==> src/rtl/multicycle_control.sv <==
// Main control FSM for the multicycle datapath.
// Walks each instruction through fetch/decode/execute/memory/writeback and
// drives every datapath enable, mux select and the ALU op class.
//
// state    | code | meaning
// ---------+------+------------------------------------------------
// FETCH    |  0   | read instruction, PC+4; waits on memready
// DECODE   |  1   | register read, branch target calc, dispatch on op
// MEMADR   |  2   | lw/sw effective address
// MEMRD    |  3   | data memory read; waits on memready
// MEMWB    |  4   | load result written to register file
// MEMWR    |  5   | data memory write; waits on memready
// RTYPE_EX |  6   | R-type ALU operation
// RTYPE_WB |  7   | R-type result written to rd
// BEQ_EX   |  8   | compare and conditional PC update
// JUMP_EX  |  9   | PC <- jump target
// ADDI_EX  |  10  | rs + sign-extended immediate
// ADDI_WB  |  11  | addi result written to rt
// (unused) | 12-15| all outputs 0, return to FETCH
module multicycle_control (
  input  logic       clk,
  input  logic       reset,
  input  logic [5:0] op,
  input  logic       memready,
  output logic       pcwrite,
  output logic       pcwritecond,
  output logic       iord,
  output logic       memread,
  output logic       memwrite,
  output logic       memtoreg,
  output logic       irwrite,
  output logic       alusrca,
  output logic       regwrite,
  output logic       regdst,
  output logic [1:0] pcsource,
  output logic [1:0] alusrcb,
  output logic       aluop1,
  output logic       aluop0,
  output logic [3:0] state
);

  typedef enum logic [3:0] {
    FETCH    = 4'd0,
    DECODE   = 4'd1,
    MEMADR   = 4'd2,
    MEMRD    = 4'd3,
    MEMWB    = 4'd4,
    MEMWR    = 4'd5,
    RTYPE_EX = 4'd6,
    RTYPE_WB = 4'd7,
    BEQ_EX   = 4'd8,
    JUMP_EX  = 4'd9,
    ADDI_EX  = 4'd10,
    ADDI_WB  = 4'd11
  } state_e;

  localparam logic [5:0] OP_RTYPE = 6'b000000;
  localparam logic [5:0] OP_LW    = 6'b100011;
  localparam logic [5:0] OP_SW    = 6'b101011;
  localparam logic [5:0] OP_BEQ   = 6'b000100;
  localparam logic [5:0] OP_J     = 6'b000010;
  localparam logic [5:0] OP_ADDI  = 6'b001000;

  // Kept as a plain 4-bit vector so the unused codes 12-15 stay representable.
  logic [3:0] state_q;
  logic [3:0] state_d;

  // Next-state selection; op only matters in DECODE and MEMADR.
  always_comb begin
    state_d = state_q;
    case (state_q)
      FETCH:    if (memready) state_d = DECODE;
      DECODE: begin
        case (op)
          OP_RTYPE:      state_d = RTYPE_EX;
          OP_LW, OP_SW:  state_d = MEMADR;
          OP_BEQ:        state_d = BEQ_EX;
          OP_J:          state_d = JUMP_EX;
          OP_ADDI:       state_d = ADDI_EX;
          default:       state_d = FETCH;
        endcase
      end
      MEMADR:   state_d = (op == OP_LW) ? MEMRD : MEMWR;
      MEMRD:    if (memready) state_d = MEMWB;
      MEMWR:    if (memready) state_d = FETCH;
      MEMWB:    state_d = FETCH;
      RTYPE_EX: state_d = RTYPE_WB;
      RTYPE_WB: state_d = FETCH;
      BEQ_EX:   state_d = FETCH;
      JUMP_EX:  state_d = FETCH;
      ADDI_EX:  state_d = ADDI_WB;
      ADDI_WB:  state_d = FETCH;
      default:  state_d = FETCH;
    endcase
  end

  // State register; reset wins over every transition, including stalls.
  always_ff @(posedge clk) begin
    if (reset) state_q <= FETCH;
    else       state_q <= state_d;
  end

  // Output decode from state; memready only reaches irwrite/pcwrite in FETCH.
  always_comb begin
    pcwrite     = 1'b0;
    pcwritecond = 1'b0;
    iord        = 1'b0;
    memread     = 1'b0;
    memwrite    = 1'b0;
    memtoreg    = 1'b0;
    irwrite     = 1'b0;
    alusrca     = 1'b0;
    regwrite    = 1'b0;
    regdst      = 1'b0;
    pcsource    = 2'b00;
    alusrcb     = 2'b00;
    aluop1      = 1'b0;
    aluop0      = 1'b0;
    case (state_q)
      FETCH: begin
        memread = 1'b1;
        alusrcb = 2'b01;
        irwrite = memready;
        pcwrite = memready;
      end
      DECODE:   alusrcb = 2'b11;
      MEMADR: begin
        alusrca = 1'b1;
        alusrcb = 2'b10;
      end
      MEMRD: begin
        memread = 1'b1;
        iord    = 1'b1;
      end
      MEMWB: begin
        regwrite = 1'b1;
        memtoreg = 1'b1;
      end
      MEMWR: begin
        memwrite = 1'b1;
        iord     = 1'b1;
      end
      RTYPE_EX: begin
        alusrca = 1'b1;
        aluop1  = 1'b1;
      end
      RTYPE_WB: begin
        regdst   = 1'b1;
        regwrite = 1'b1;
      end
      BEQ_EX: begin
        alusrca     = 1'b1;
        aluop0      = 1'b1;
        pcwritecond = 1'b1;
        pcsource    = 2'b01;
      end
      JUMP_EX: begin
        pcwrite  = 1'b1;
        pcsource = 2'b10;
      end
      ADDI_EX: begin
        alusrca = 1'b1;
        alusrcb = 2'b10;
      end
      ADDI_WB:  regwrite = 1'b1;
      default: ;
    endcase
  end

  assign state = state_q;

endmodule

==> config.mk <==
export PLATFORM = ihp-sg13g2
export DESIGN_NAME = multicycle_control
export DESIGN_NICKNAME = d
export VERILOG_FILES = /design/src/rtl/multicycle_control.sv
export SDC_FILE = /design/constraint.sdc
export NUM_CORES = 1
export LEC_CHECK = 0
export ABC_CLOCK_PERIOD_IN_PS = 860
export CAP_MARGIN = 10
export CORE_AREA = 22 22 85 88
export DETAILED_ROUTE_END_ITERATION = 10
export DIE_AREA = 0 0 107 110
export DONT_BUFFER_PORTS = 1
export SLEW_MARGIN = 40
export SYNTH_ARGS = -nofsm -noshare
export SYNTH_HDL_FRONTEND = slang
export SYNTH_SLANG_ARGS = --single-unit
==> constraint.sdc <==
create_clock -name clk -period 0.86 [get_ports clk]
set_input_delay 0.043 -clock clk [delete_from_list [all_inputs] [get_ports clk]]
set_output_delay 0.043 -clock clk [all_outputs]
set_load 0.01 [all_outputs]
==> results.py, run 1 <==
metrics = {
    "placed_design": {
        "hpwlAfterDp_mm": 2.15,
        "dp.cells": 104,
        "place.gp.congestion": 0.521,
        "port_buffers": 0,
    },
    "sta": {
        "fin_crit_ns": 0.972,
        "rsz0062_at_grt": "true",
        "fmax_mhz": 1030,
        "period_share": 1.13,
        "fin_hold_ws_ns": 0.0578,
        "worst_slew_pin_slew_ns": 0.191,
        "tns_ns": -0.365,
        "drv_slew": 0,
        "clock_skew_ns": 0.00560,
        "setup_viol": 6,
        "drv_fanout": 0,
        "relSlewSlack": 0.924,
        "worst_slack_ns": -0.112,
        "hold_violations": 0,
    },
    "finish": {
        "post_layout_nonfiller_instances": 114,
        "largest_reg_flops": 4,
        "final_cell_mix": "19 x buf_1, 9 x buf_2, 7 x nor2_2, 7 x buf_8, 6 x nor2_1",
        "layout.nets": 124,
        "drive_gt1_frac": 0.351,
        "mostFrequentLayoutCell": "buf_1",
        "n_antenna_cell": 0,
        "synthToLayoutAreaGrowth_pct": 52.5,
    },
    "die": {
        "pin_count": 29,
        "row_count": 17,
        "dieHeight_um": 110,
        "n_tap_cell": 0,
        "fp.dieW_um": 107,
        "die_area_um2": 11800,
        "start_util": 0.227,
        "design.core.area_um2": 4040,
    },
    "clock_network": {
        "clock_sinks": 4,
        "cts_buffers": 3,
        "clkSlewWorstSetupHoldPaths_ns": 0.04,
        "htreeDepth": 1,
        "clk_latency_ns": 0.14,
        "tritoncts": "done",
        "clockBufferDepth": 2,
        "cts-root-buf": "buf_2",
    },
    "routing": {
        "vias_per_cell": 5.64,
        "wire_per_inst_um": 23.8,
        "drtPass1Iterations": 4,
        "vias": 643,
        "drc": 0,
        "final_antenna_net_count": 0,
        "drtIter0Drc": 47,
        "finalWirelength_mm": 2.72,
    },
    "global_route": {
        "antenna_found_initial": 0,
        "grt_pass1_wl_mm": 3.96,
        "first_global_vias": 607,
        "overflow": 0,
        "grt_max_degree": 9,
        "grt_usage": 0.0314,
    },
    "worst_setup_path": {
        "end_kind": "register",
        "crit_slowest_cell": "dfrbpq_2",
        "reg2reg_to": "state[0]",
        "slowest_delay_ns": 0.20,
        "rrSetupSlack_ns": -0.11,
        "cp.required_ns": 0.86,
        "r2r_start": "state[2]",
        "worstRegToRegCells": 5,
        "critical_path_class": "reg2reg",
        "critPathLaunchType": "register",
        "cp.arrival_ns": 0.97,
        "cp_cell_sequence": "nand2b_2 > buf_4 > and3_2 > a221oi_1 > a221oi_1",
        "critical_path_peak_fanout": 4,
        "cp_common_cell": "a221oi_1",
    },
    "synth": {
        "netlist_instances": 79,
        "synth-seq-cells": 4,
        "yosysTopAreaCell": "dfrbpq_1",
        "yosysTopAreaCellShare": 0.214,
        "syn_avg_cell_area_um2": 11.6,
        "synth_area_um2": 916,
        "yosysWarningCount": 1,
        "synth_cell_types": 28,
        "synth.area.top_cells": "dfrbpq_1 21%, nor2_1 10%, a221oi_1 7.9%",
        "ys.flop_type": "dfrbpq_1",
        "yosysSeqAreaShare": 0.214,
    },
    "flow_run": {
        "max_cap_viol_count": 0,
    },
    "min_path": {
        "hp-start": "op[1]",
        "hp-class": "in2reg",
        "whs_endpoint": "state[2]",
        "hold-path-cell-count": 2,
    },
    "power_and_ir_drop": {
        "ir_drop_v": 0.00331,
        "finalPower_mw": 1.24,
        "leakage_nw": 172,
        "p_per_area_nw_per_um2": 885,
    },
    "outcome": {
        "violations": "setup timing",
        "outcome": "finished, violations left",
    },
}
## cell usage after synthesis (3+ instances only)
| cell type | count |
|---|---|
| o21ai_1 | 4 |
| nor2_1 | 13 |
| nand2b_1 | 7 |
| buf_2 | 4 |
| inv_1 | 6 |
| dfrbpq_1 | 4 |
| a221oi_1 | 5 |
| and2_1 | 4 |
| or2_1 | 3 |
## worst max-delay path by stage
stage | to | slack [ns] | start
floorplan | state[2] | -0.06 | state[1]
global placement | state[2] | -0.06 | state[0]
detailed placement | state[2] | -0.12 | state[2]
CTS | state[0] | -0.10 | state[2]
global route | state[2] | -0.17 | state[2]
finish | state[0] | -0.11 | state[2]
## metal layers
metal | vias up | track usage | share of wire | wire length [um]
Metal4 | 0 | 0 | 0.014 | 38
Metal3 | 11 | 0.0510 | 0.45 | 1230
Metal2 | 294 | 0.0772 | 0.53 | 1450
Metal1 | 338 | - | - | -
Metal5 | - | 0 | 0 | 0
## cell type report
cell class	instances	area, um^2
multi-input combinational	61	675
clock buffer	4	34.5
inverter	6	45.4
sequential	4	203
timing repair buffer	35	410
tie	4	29.0
fill	283	2640
## stage by stage
step / area (um^2) / utilization / worst slack [ns]
floorplan: 942 / - / -0.0575
global placement: 1120 / 0.278 / -0.0611
global route: 1400 / 0.346 / -0.171
finish: 1400 / 0.346 / -0.112
detailed placement: 1120 / 0.278 / -0.122
CTS: 1220 / 0.301 / -0.105
## worst max-delay path, delay by kind of cell (launching register included)
family	cells	cell delay, ns
compound gates	2	0.27
buf+inv	1	0.10
flops	1	0.20
simple gates	2	0.25
## kinds of logic (layout without fill, tap and decap cells)
| family | Yosys count | in the layout | synth area share |
|---|---|---|---|
| simple gates | 44 | 44 | 0.448 |
| compound gates | 14 | 14 | 0.176 |
| buf+inv | 13 | 45 | 0.107 |
| flops | 4 | 4 | 0.214 |
| xor+xnor | 3 | 3 | 0.0475 |
| other cells | 1 | 4 | 0.00792 |
## power by group
part	internal (mW)	switching (mW)
sequential	0.311	0.0244
combinational	0.388	0.378
clock	0.0812	0.0542
total	0.780	0.456
## repair_timing
action,4_1_cts,5_1_grt
endpoints found under the hold margin,4,0
setup buffers,4,1
endpoints found under the setup margin,12,19
gates resized for setup,3,35
hold buffers,1,0
pin swaps,7,6
Note: power is estimated with default switching activity, not from simulation.
==> run 2: changes to the inputs <==
- CELL_PAD_IN_SITES_DETAIL_PLACEMENT: not set -> 0
- CELL_PAD_IN_SITES_GLOBAL_PLACEMENT: not set -> 1
- PLACE_DENSITY_LB_ADDON: not set -> 0.1
==> run 2 against run 1 <==
Compared with the run above:
- the run still ends with setup timing unresolved
- clock skew down 0.0052 ns
- combinational power up 2%
- clock-buffer cell count down 1
- flip-flop and latch count unchanged
- setup slack better by 0.026 ns
- via count down 1.4%
- routed wire length up 2.2%
- critical path type unchanged
- highest routed layer unchanged
==> results.py, run 2 (synthesis results as in run 1) <==
metrics = {
    "outcome": {
        "outcome": "finished, violations left",
        "violations": "setup timing",
    },
    "worst_setup_path": {
        "critPathLaunchType": "register",
        "cp_cell_sequence": "nand2b_2 > buf_4 > buf_8 > nor4_2 > a221oi_1 > a221oi_1",
        "cp_common_cell": "a221oi_1",
        "worst-path-stages": 6,
        "critical_path_class": "reg2reg",
        "timing.critical_path.buf_inv": 2,
        "crit_family": "simple AND/OR/NAND/NOR gates",
        "cp.arrival_ns": 0.94,
        "worstRegToRegCells": 6,
        "cp.required_ns": 0.85,
        "crit_slowest_cell": "dfrbpq_2",
        "end_kind": "register",
        "slowest_delay_ns": 0.18,
        "critical_path_peak_fanout": 3,
    },
    "power_and_ir_drop": {
        "combPwrFrac": 0.639,
        "leakage_nw": 167,
        "power_frac_seq": 0.271,
        "swShare": 0.363,
        "p_per_area_nw_per_um2": 869,
        "p_int_mw": 0.781,
        "ir_drop_v": 0.00607,
        "p_switching_mw": 0.446,
        "p_clk_frac": 0.090,
    },
    "placed_design": {
        "place.gp.congestion": 0.496,
        "dp_slack_ns": -0.139,
        "hpwlAfterDp_mm": 2.38,
        "port_buffers": 0,
    },
    "routing": {
        "final_antenna_net_count": 0,
        "drc": 0,
        "drtPass1Iterations": 4,
        "dr_wl_metal3_mm": 1.20,
        "dr_wl_metal4_um": 32,
        "vias_per_cell": 5.33,
        "wire_per_inst_um": 23.4,
        "finalWirelength_mm": 2.78,
        "drt-metal2-wl_mm": 1.55,
        "vias": 634,
        "drtIter0Drc": 19,
    },
    "sta": {
        "fin_crit_ns": 0.947,
        "fmax_mhz": 1060,
        "hold_violations": 0,
        "period_share": 1.10,
        "worst_slew_pin_slew_ns": 0.194,
        "drv_slew": 0,
        "drv_fanout": 0,
        "relSlewSlack": 0.922,
        "setup_viol": 9,
        "rsz0062_at_grt": "true",
        "worst_slack_ns": -0.0866,
        "tns_ns": -0.493,
        "clock_skew_ns": 0.000399,
    },
    "die": {
        "row_count": 17,
        "start_util": 0.227,
        "fp.dieW_um": 107,
        "dieHeight_um": 110,
        "pin_count": 29,
        "n_tap_cell": 0,
        "die_area_um2": 11800,
        "design.core.area_um2": 4040,
    },
    "global_route": {
        "overflow": 0,
        "grt_pass1_wl_mm": 4.37,
        "antenna_found_initial": 0,
        "grt_usage": 0.0346,
        "first_global_vias": 670,
        "grt_max_degree": 8,
    },
    "flow_run": {
        "max_cap_viol_count": 0,
    },
    "finish": {
        "final_cell_mix": "21 x buf_1, 14 x buf_2, 8 x nor2_2",
        "drive_gt1_frac": 0.370,
        "n_antenna_cell": 0,
        "mostFrequentLayoutCell": "buf_1",
        "synthToLayoutAreaGrowth_pct": 54.1,
        "largest_reg_flops": 4,
        "nFillCells": 302,
        "layout.nets": 130,
    },
    "clock_network": {
        "clkSlewWorstSetupHoldPaths_ns": 0.03,
        "clock_sinks": 4,
        "cts-root-buf": "buf_2",
        "htreeDepth": 1,
        "clockBufferDepth": 2,
        "tritoncts": "done",
        "clk_latency_ns": 0.13,
        "cts_buffers": 3,
    },
    "min_path": {
        "hp-class": "in2reg",
        "hold-path-cell-count": 2,
    },
}
-- run 2: metrics by stage --
step                      hold WS [ns]  area, um^2  power (mW)   util  instances
after floorplan                 0.0957         942       0.706      -         82
after global placement           0.101        1160       0.937  0.288        109
after detailed placement         0.101        1160       0.938  0.288        109
after CTS                       0.0656        1320        1.15  0.326        117
after global routing            0.0639        1410        1.34  0.349        119
final                           0.0607        1410        1.23  0.349        119
-- run 2: cell type report --
cell class                      instances  area [um^2]  share of cell area
Clock buffer                            3         27.2              0.0193
Inverter                                6         38.1              0.0270
Multi-Input combinational cell         61          684               0.485
Sequential cell                         4          203               0.144
Tie cell                                4         29.0              0.0206
Timing Repair Buffer                   41          430               0.305
-- run 2: what timing repair did --
action                                  in CTS  in global routing
endpoints found under the setup margin       8                 18
hold buffers                                 1                  0
hold endpoints to repair                     4                  0
setup buffers                                5                  3
resized for setup                           14                 24
pin swaps                                   15                 13
-- run 2: power groups by stage --
stage | Sequential, mW | Combinational (mW) | Clock [mW]
3_3_place_gp | 0.325 | 0.612 | 0
3_5_place_dp | 0.328 | 0.610 | 0
2_1_floorplan | 0.331 | 0.375 | 0
4_1_cts | 0.328 | 0.712 | 0.113
6_report | 0.333 | 0.784 | 0.110
5_1_grt | 0.338 | 0.880 | 0.120
-- run 2: routing by layer --
metal | global-route usage | share of wire
Metal2 | 0.0903 | 0.56
Metal3 | 0.0522 | 0.43
Metal4 | 0 | 0.012
Metal5 | 0 | 0
-- run 2: final timing paths --
check                start  slack (ns)  endpoint
hold / removal       op[1]        0.06  state[2]
hold reg to reg   state[0]        0.44  state[0]
setup / recovery  state[2]       -0.09  state[2]
setup reg to reg  state[2]       -0.09  state[2]
==> run 3: changes to the inputs <==
- MAX_ROUTING_LAYER: not set -> Metal4
==> run 3 against run 2 <==
Compared with the run above:
- the flow still finishes with violations (setup timing)
- via count is 0.16% lower
- die area stayed put
- fmax about the same
- critical endpoint unchanged
==> results.py, run 3 (synthesis results as in run 1) <==
metrics = {
    "sta": {
        "drv_slew": 0,
        "drv_fanout": 0,
        "hold_violations": 0,
        "setup_viol": 9,
        "fin_hold_ws_ns": 0.0608,
        "relSlewSlack": 0.922,
        "rsz0062_at_grt": "true",
        "worst_slew_pin_slew_ns": 0.194,
        "clock_skew_ns": 0.000541,
        "worst_slack_ns": -0.0865,
        "fin_crit_ns": 0.947,
        "period_share": 1.10,
        "fmax_mhz": 1060,
    },
    "die": {
        "n_tap_cell": 0,
        "start_util": 0.227,
        "dieHeight_um": 110,
        "pin_count": 29,
        "design.core.area_um2": 4040,
        "fp.dieW_um": 107,
        "row_count": 17,
        "die_area_um2": 11800,
    },
    "worst_setup_path": {
        "crit_start": "state[2]",
        "cp_cell_sequence": "nand2b_2 > buf_4 > buf_8 > nor4_2 > a221oi_1 > a221oi_1",
        "critPathLaunchType": "register",
        "end_kind": "register",
        "critical_path_peak_fanout": 3,
        "critical_path_class": "reg2reg",
        "r2r_start": "state[2]",
        "crit_slowest_cell": "dfrbpq_2",
        "reg2reg_to": "state[2]",
        "slowest_delay_ns": 0.18,
        "worstRegToRegCells": 6,
        "rrSetupSlack_ns": -0.09,
        "crit_end": "state[2]",
        "cp.required_ns": 0.85,
        "cp_common_cell": "a221oi_1",
        "cp.arrival_ns": 0.94,
    },
    "global_route": {
        "grt_max_degree": 8,
        "antenna_found_initial": 0,
        "overflow": 0,
        "first_global_vias": 674,
        "grt_pass1_wl_mm": 4.38,
        "grt_usage": 0.0479,
    },
    "flow_run": {
        "max_cap_viol_count": 0,
    },
    "finish": {
        "regArea_um2": 203,
        "drive_gt1_frac": 0.370,
        "n_antenna_cell": 0,
        "final_cell_mix": "21 x buf_1, 14 x buf_2, 8 x nor2_2",
        "synthToLayoutAreaGrowth_pct": 54.1,
        "largest_reg_flops": 4,
        "multiInputGateArea_um2": 684,
        "mostFrequentLayoutCell": "buf_1",
        "nFillCells": 302,
        "utilization": 0.349,
        "layout.nets": 130,
    },
    "clock_network": {
        "htreeDepth": 1,
        "cts_buffers": 3,
        "cts-root-buf": "buf_2",
        "clockBufferDepth": 2,
        "clock_sinks": 4,
        "tritoncts": "done",
        "clk_latency_ns": 0.13,
        "clkSlewWorstSetupHoldPaths_ns": 0.03,
    },
    "placed_design": {
        "place.gp.congestion": 0.615,
        "port_buffers": 0,
        "hpwlAfterDp_mm": 2.38,
    },
    "power_and_ir_drop": {
        "finalPower_mw": 1.23,
        "ir_drop_v": 0.00607,
        "leakage_nw": 167,
        "p_per_area_nw_per_um2": 870,
    },
    "routing": {
        "drtPass1Iterations": 4,
        "vias_per_cell": 5.32,
        "finalWirelength_mm": 2.79,
        "drtIter0Drc": 25,
        "wire_per_inst_um": 23.4,
        "vias": 633,
        "drc": 0,
        "final_antenna_net_count": 0,
    },
    "outcome": {
        "outcome": "finished, violations left",
        "violations": "setup timing",
    },
    "min_path": {
        "hp-class": "in2reg",
    },
}
-- run 3: metrics by stage --
stage | cells | setup WS, ns | TNS [ns] | cell area, um^2
2_1_floorplan | 82 | -0.0575 | -0.147 | 942
3_3_place_gp | 109 | -0.123 | -0.401 | 1160
3_5_place_dp | 109 | -0.139 | -0.457 | 1160
4_1_cts | 117 | -0.0992 | -0.557 | 1320
5_1_grt | 119 | -0.160 | -1.28 | 1410
6_report | 119 | -0.0865 | -0.492 | 1410
-- run 3: worst min-delay path by stage --
stage | startpoint | endpoint | slack [ns] | cells after the start
6_report | op[1] | state[2] | 0.06 | 2
3_5_place_dp | reset | state[3] | 0.10 | 1
4_1_cts | op[1] | state[2] | 0.07 | 2
5_1_grt | op[1] | state[2] | 0.06 | 2
2_1_floorplan | reset | state[3] | 0.1 | 1
3_3_place_gp | reset | state[3] | 0.10 | 1
-- run 3: metal layers --
| metal | routed length [um] | vias to the layer above | GRT usage |
|---|---|---|---|
| Metal1 | - | 350 | - |
| Metal5 | 0 | - | - |
| Metal2 | 1550 | 275 | 0.0903 |
| Metal4 | 32 | 0 | 0 |
| Metal3 | 1200 | 8 | 0.0522 |
-- run 3: layout make-up --
| type | instances | area share |
|---|---|---|
| Clock buffer | 3 | 0.0193 |
| Inverter | 6 | 0.0270 |
| Multi-Input combinational cell | 61 | 0.485 |
| Sequential cell | 4 | 0.144 |
| Tie cell | 4 | 0.0206 |
| Timing Repair Buffer | 41 | 0.305 |
-- run 3: timing repair --
| item | CTS | global route |
|---|---|---|
| resized for setup | 14 | 24 |
| cloned | 0 | 0 |
| setup endpoints to repair | 8 | 18 |
| pin swaps | 15 | 13 |
| setup buffers | 5 | 3 |
| hold endpoints to repair | 4 | 0 |
| hold buffers | 1 | 0 |
-- run 3: where the power goes --
| part | internal (mW) | switching (mW) | total, mW |
|---|---|---|---|
| registers | 0.311 | 0.0218 | 0.333 |
| logic | 0.402 | 0.383 | 0.785 |
| clock network | 0.0678 | 0.0417 | 0.110 |
-- run 3: critical path, delay by kind of cell (launching register included) --
| family | cells | cell delay, ns |
|---|---|---|
| AND/OR/NAND/NOR | 2 | 0.24 |
| flip-flops | 1 | 0.18 |
| buffers and inverters | 2 | 0.16 |
| AO/OA/AOI/OAI | 2 | 0.23 |
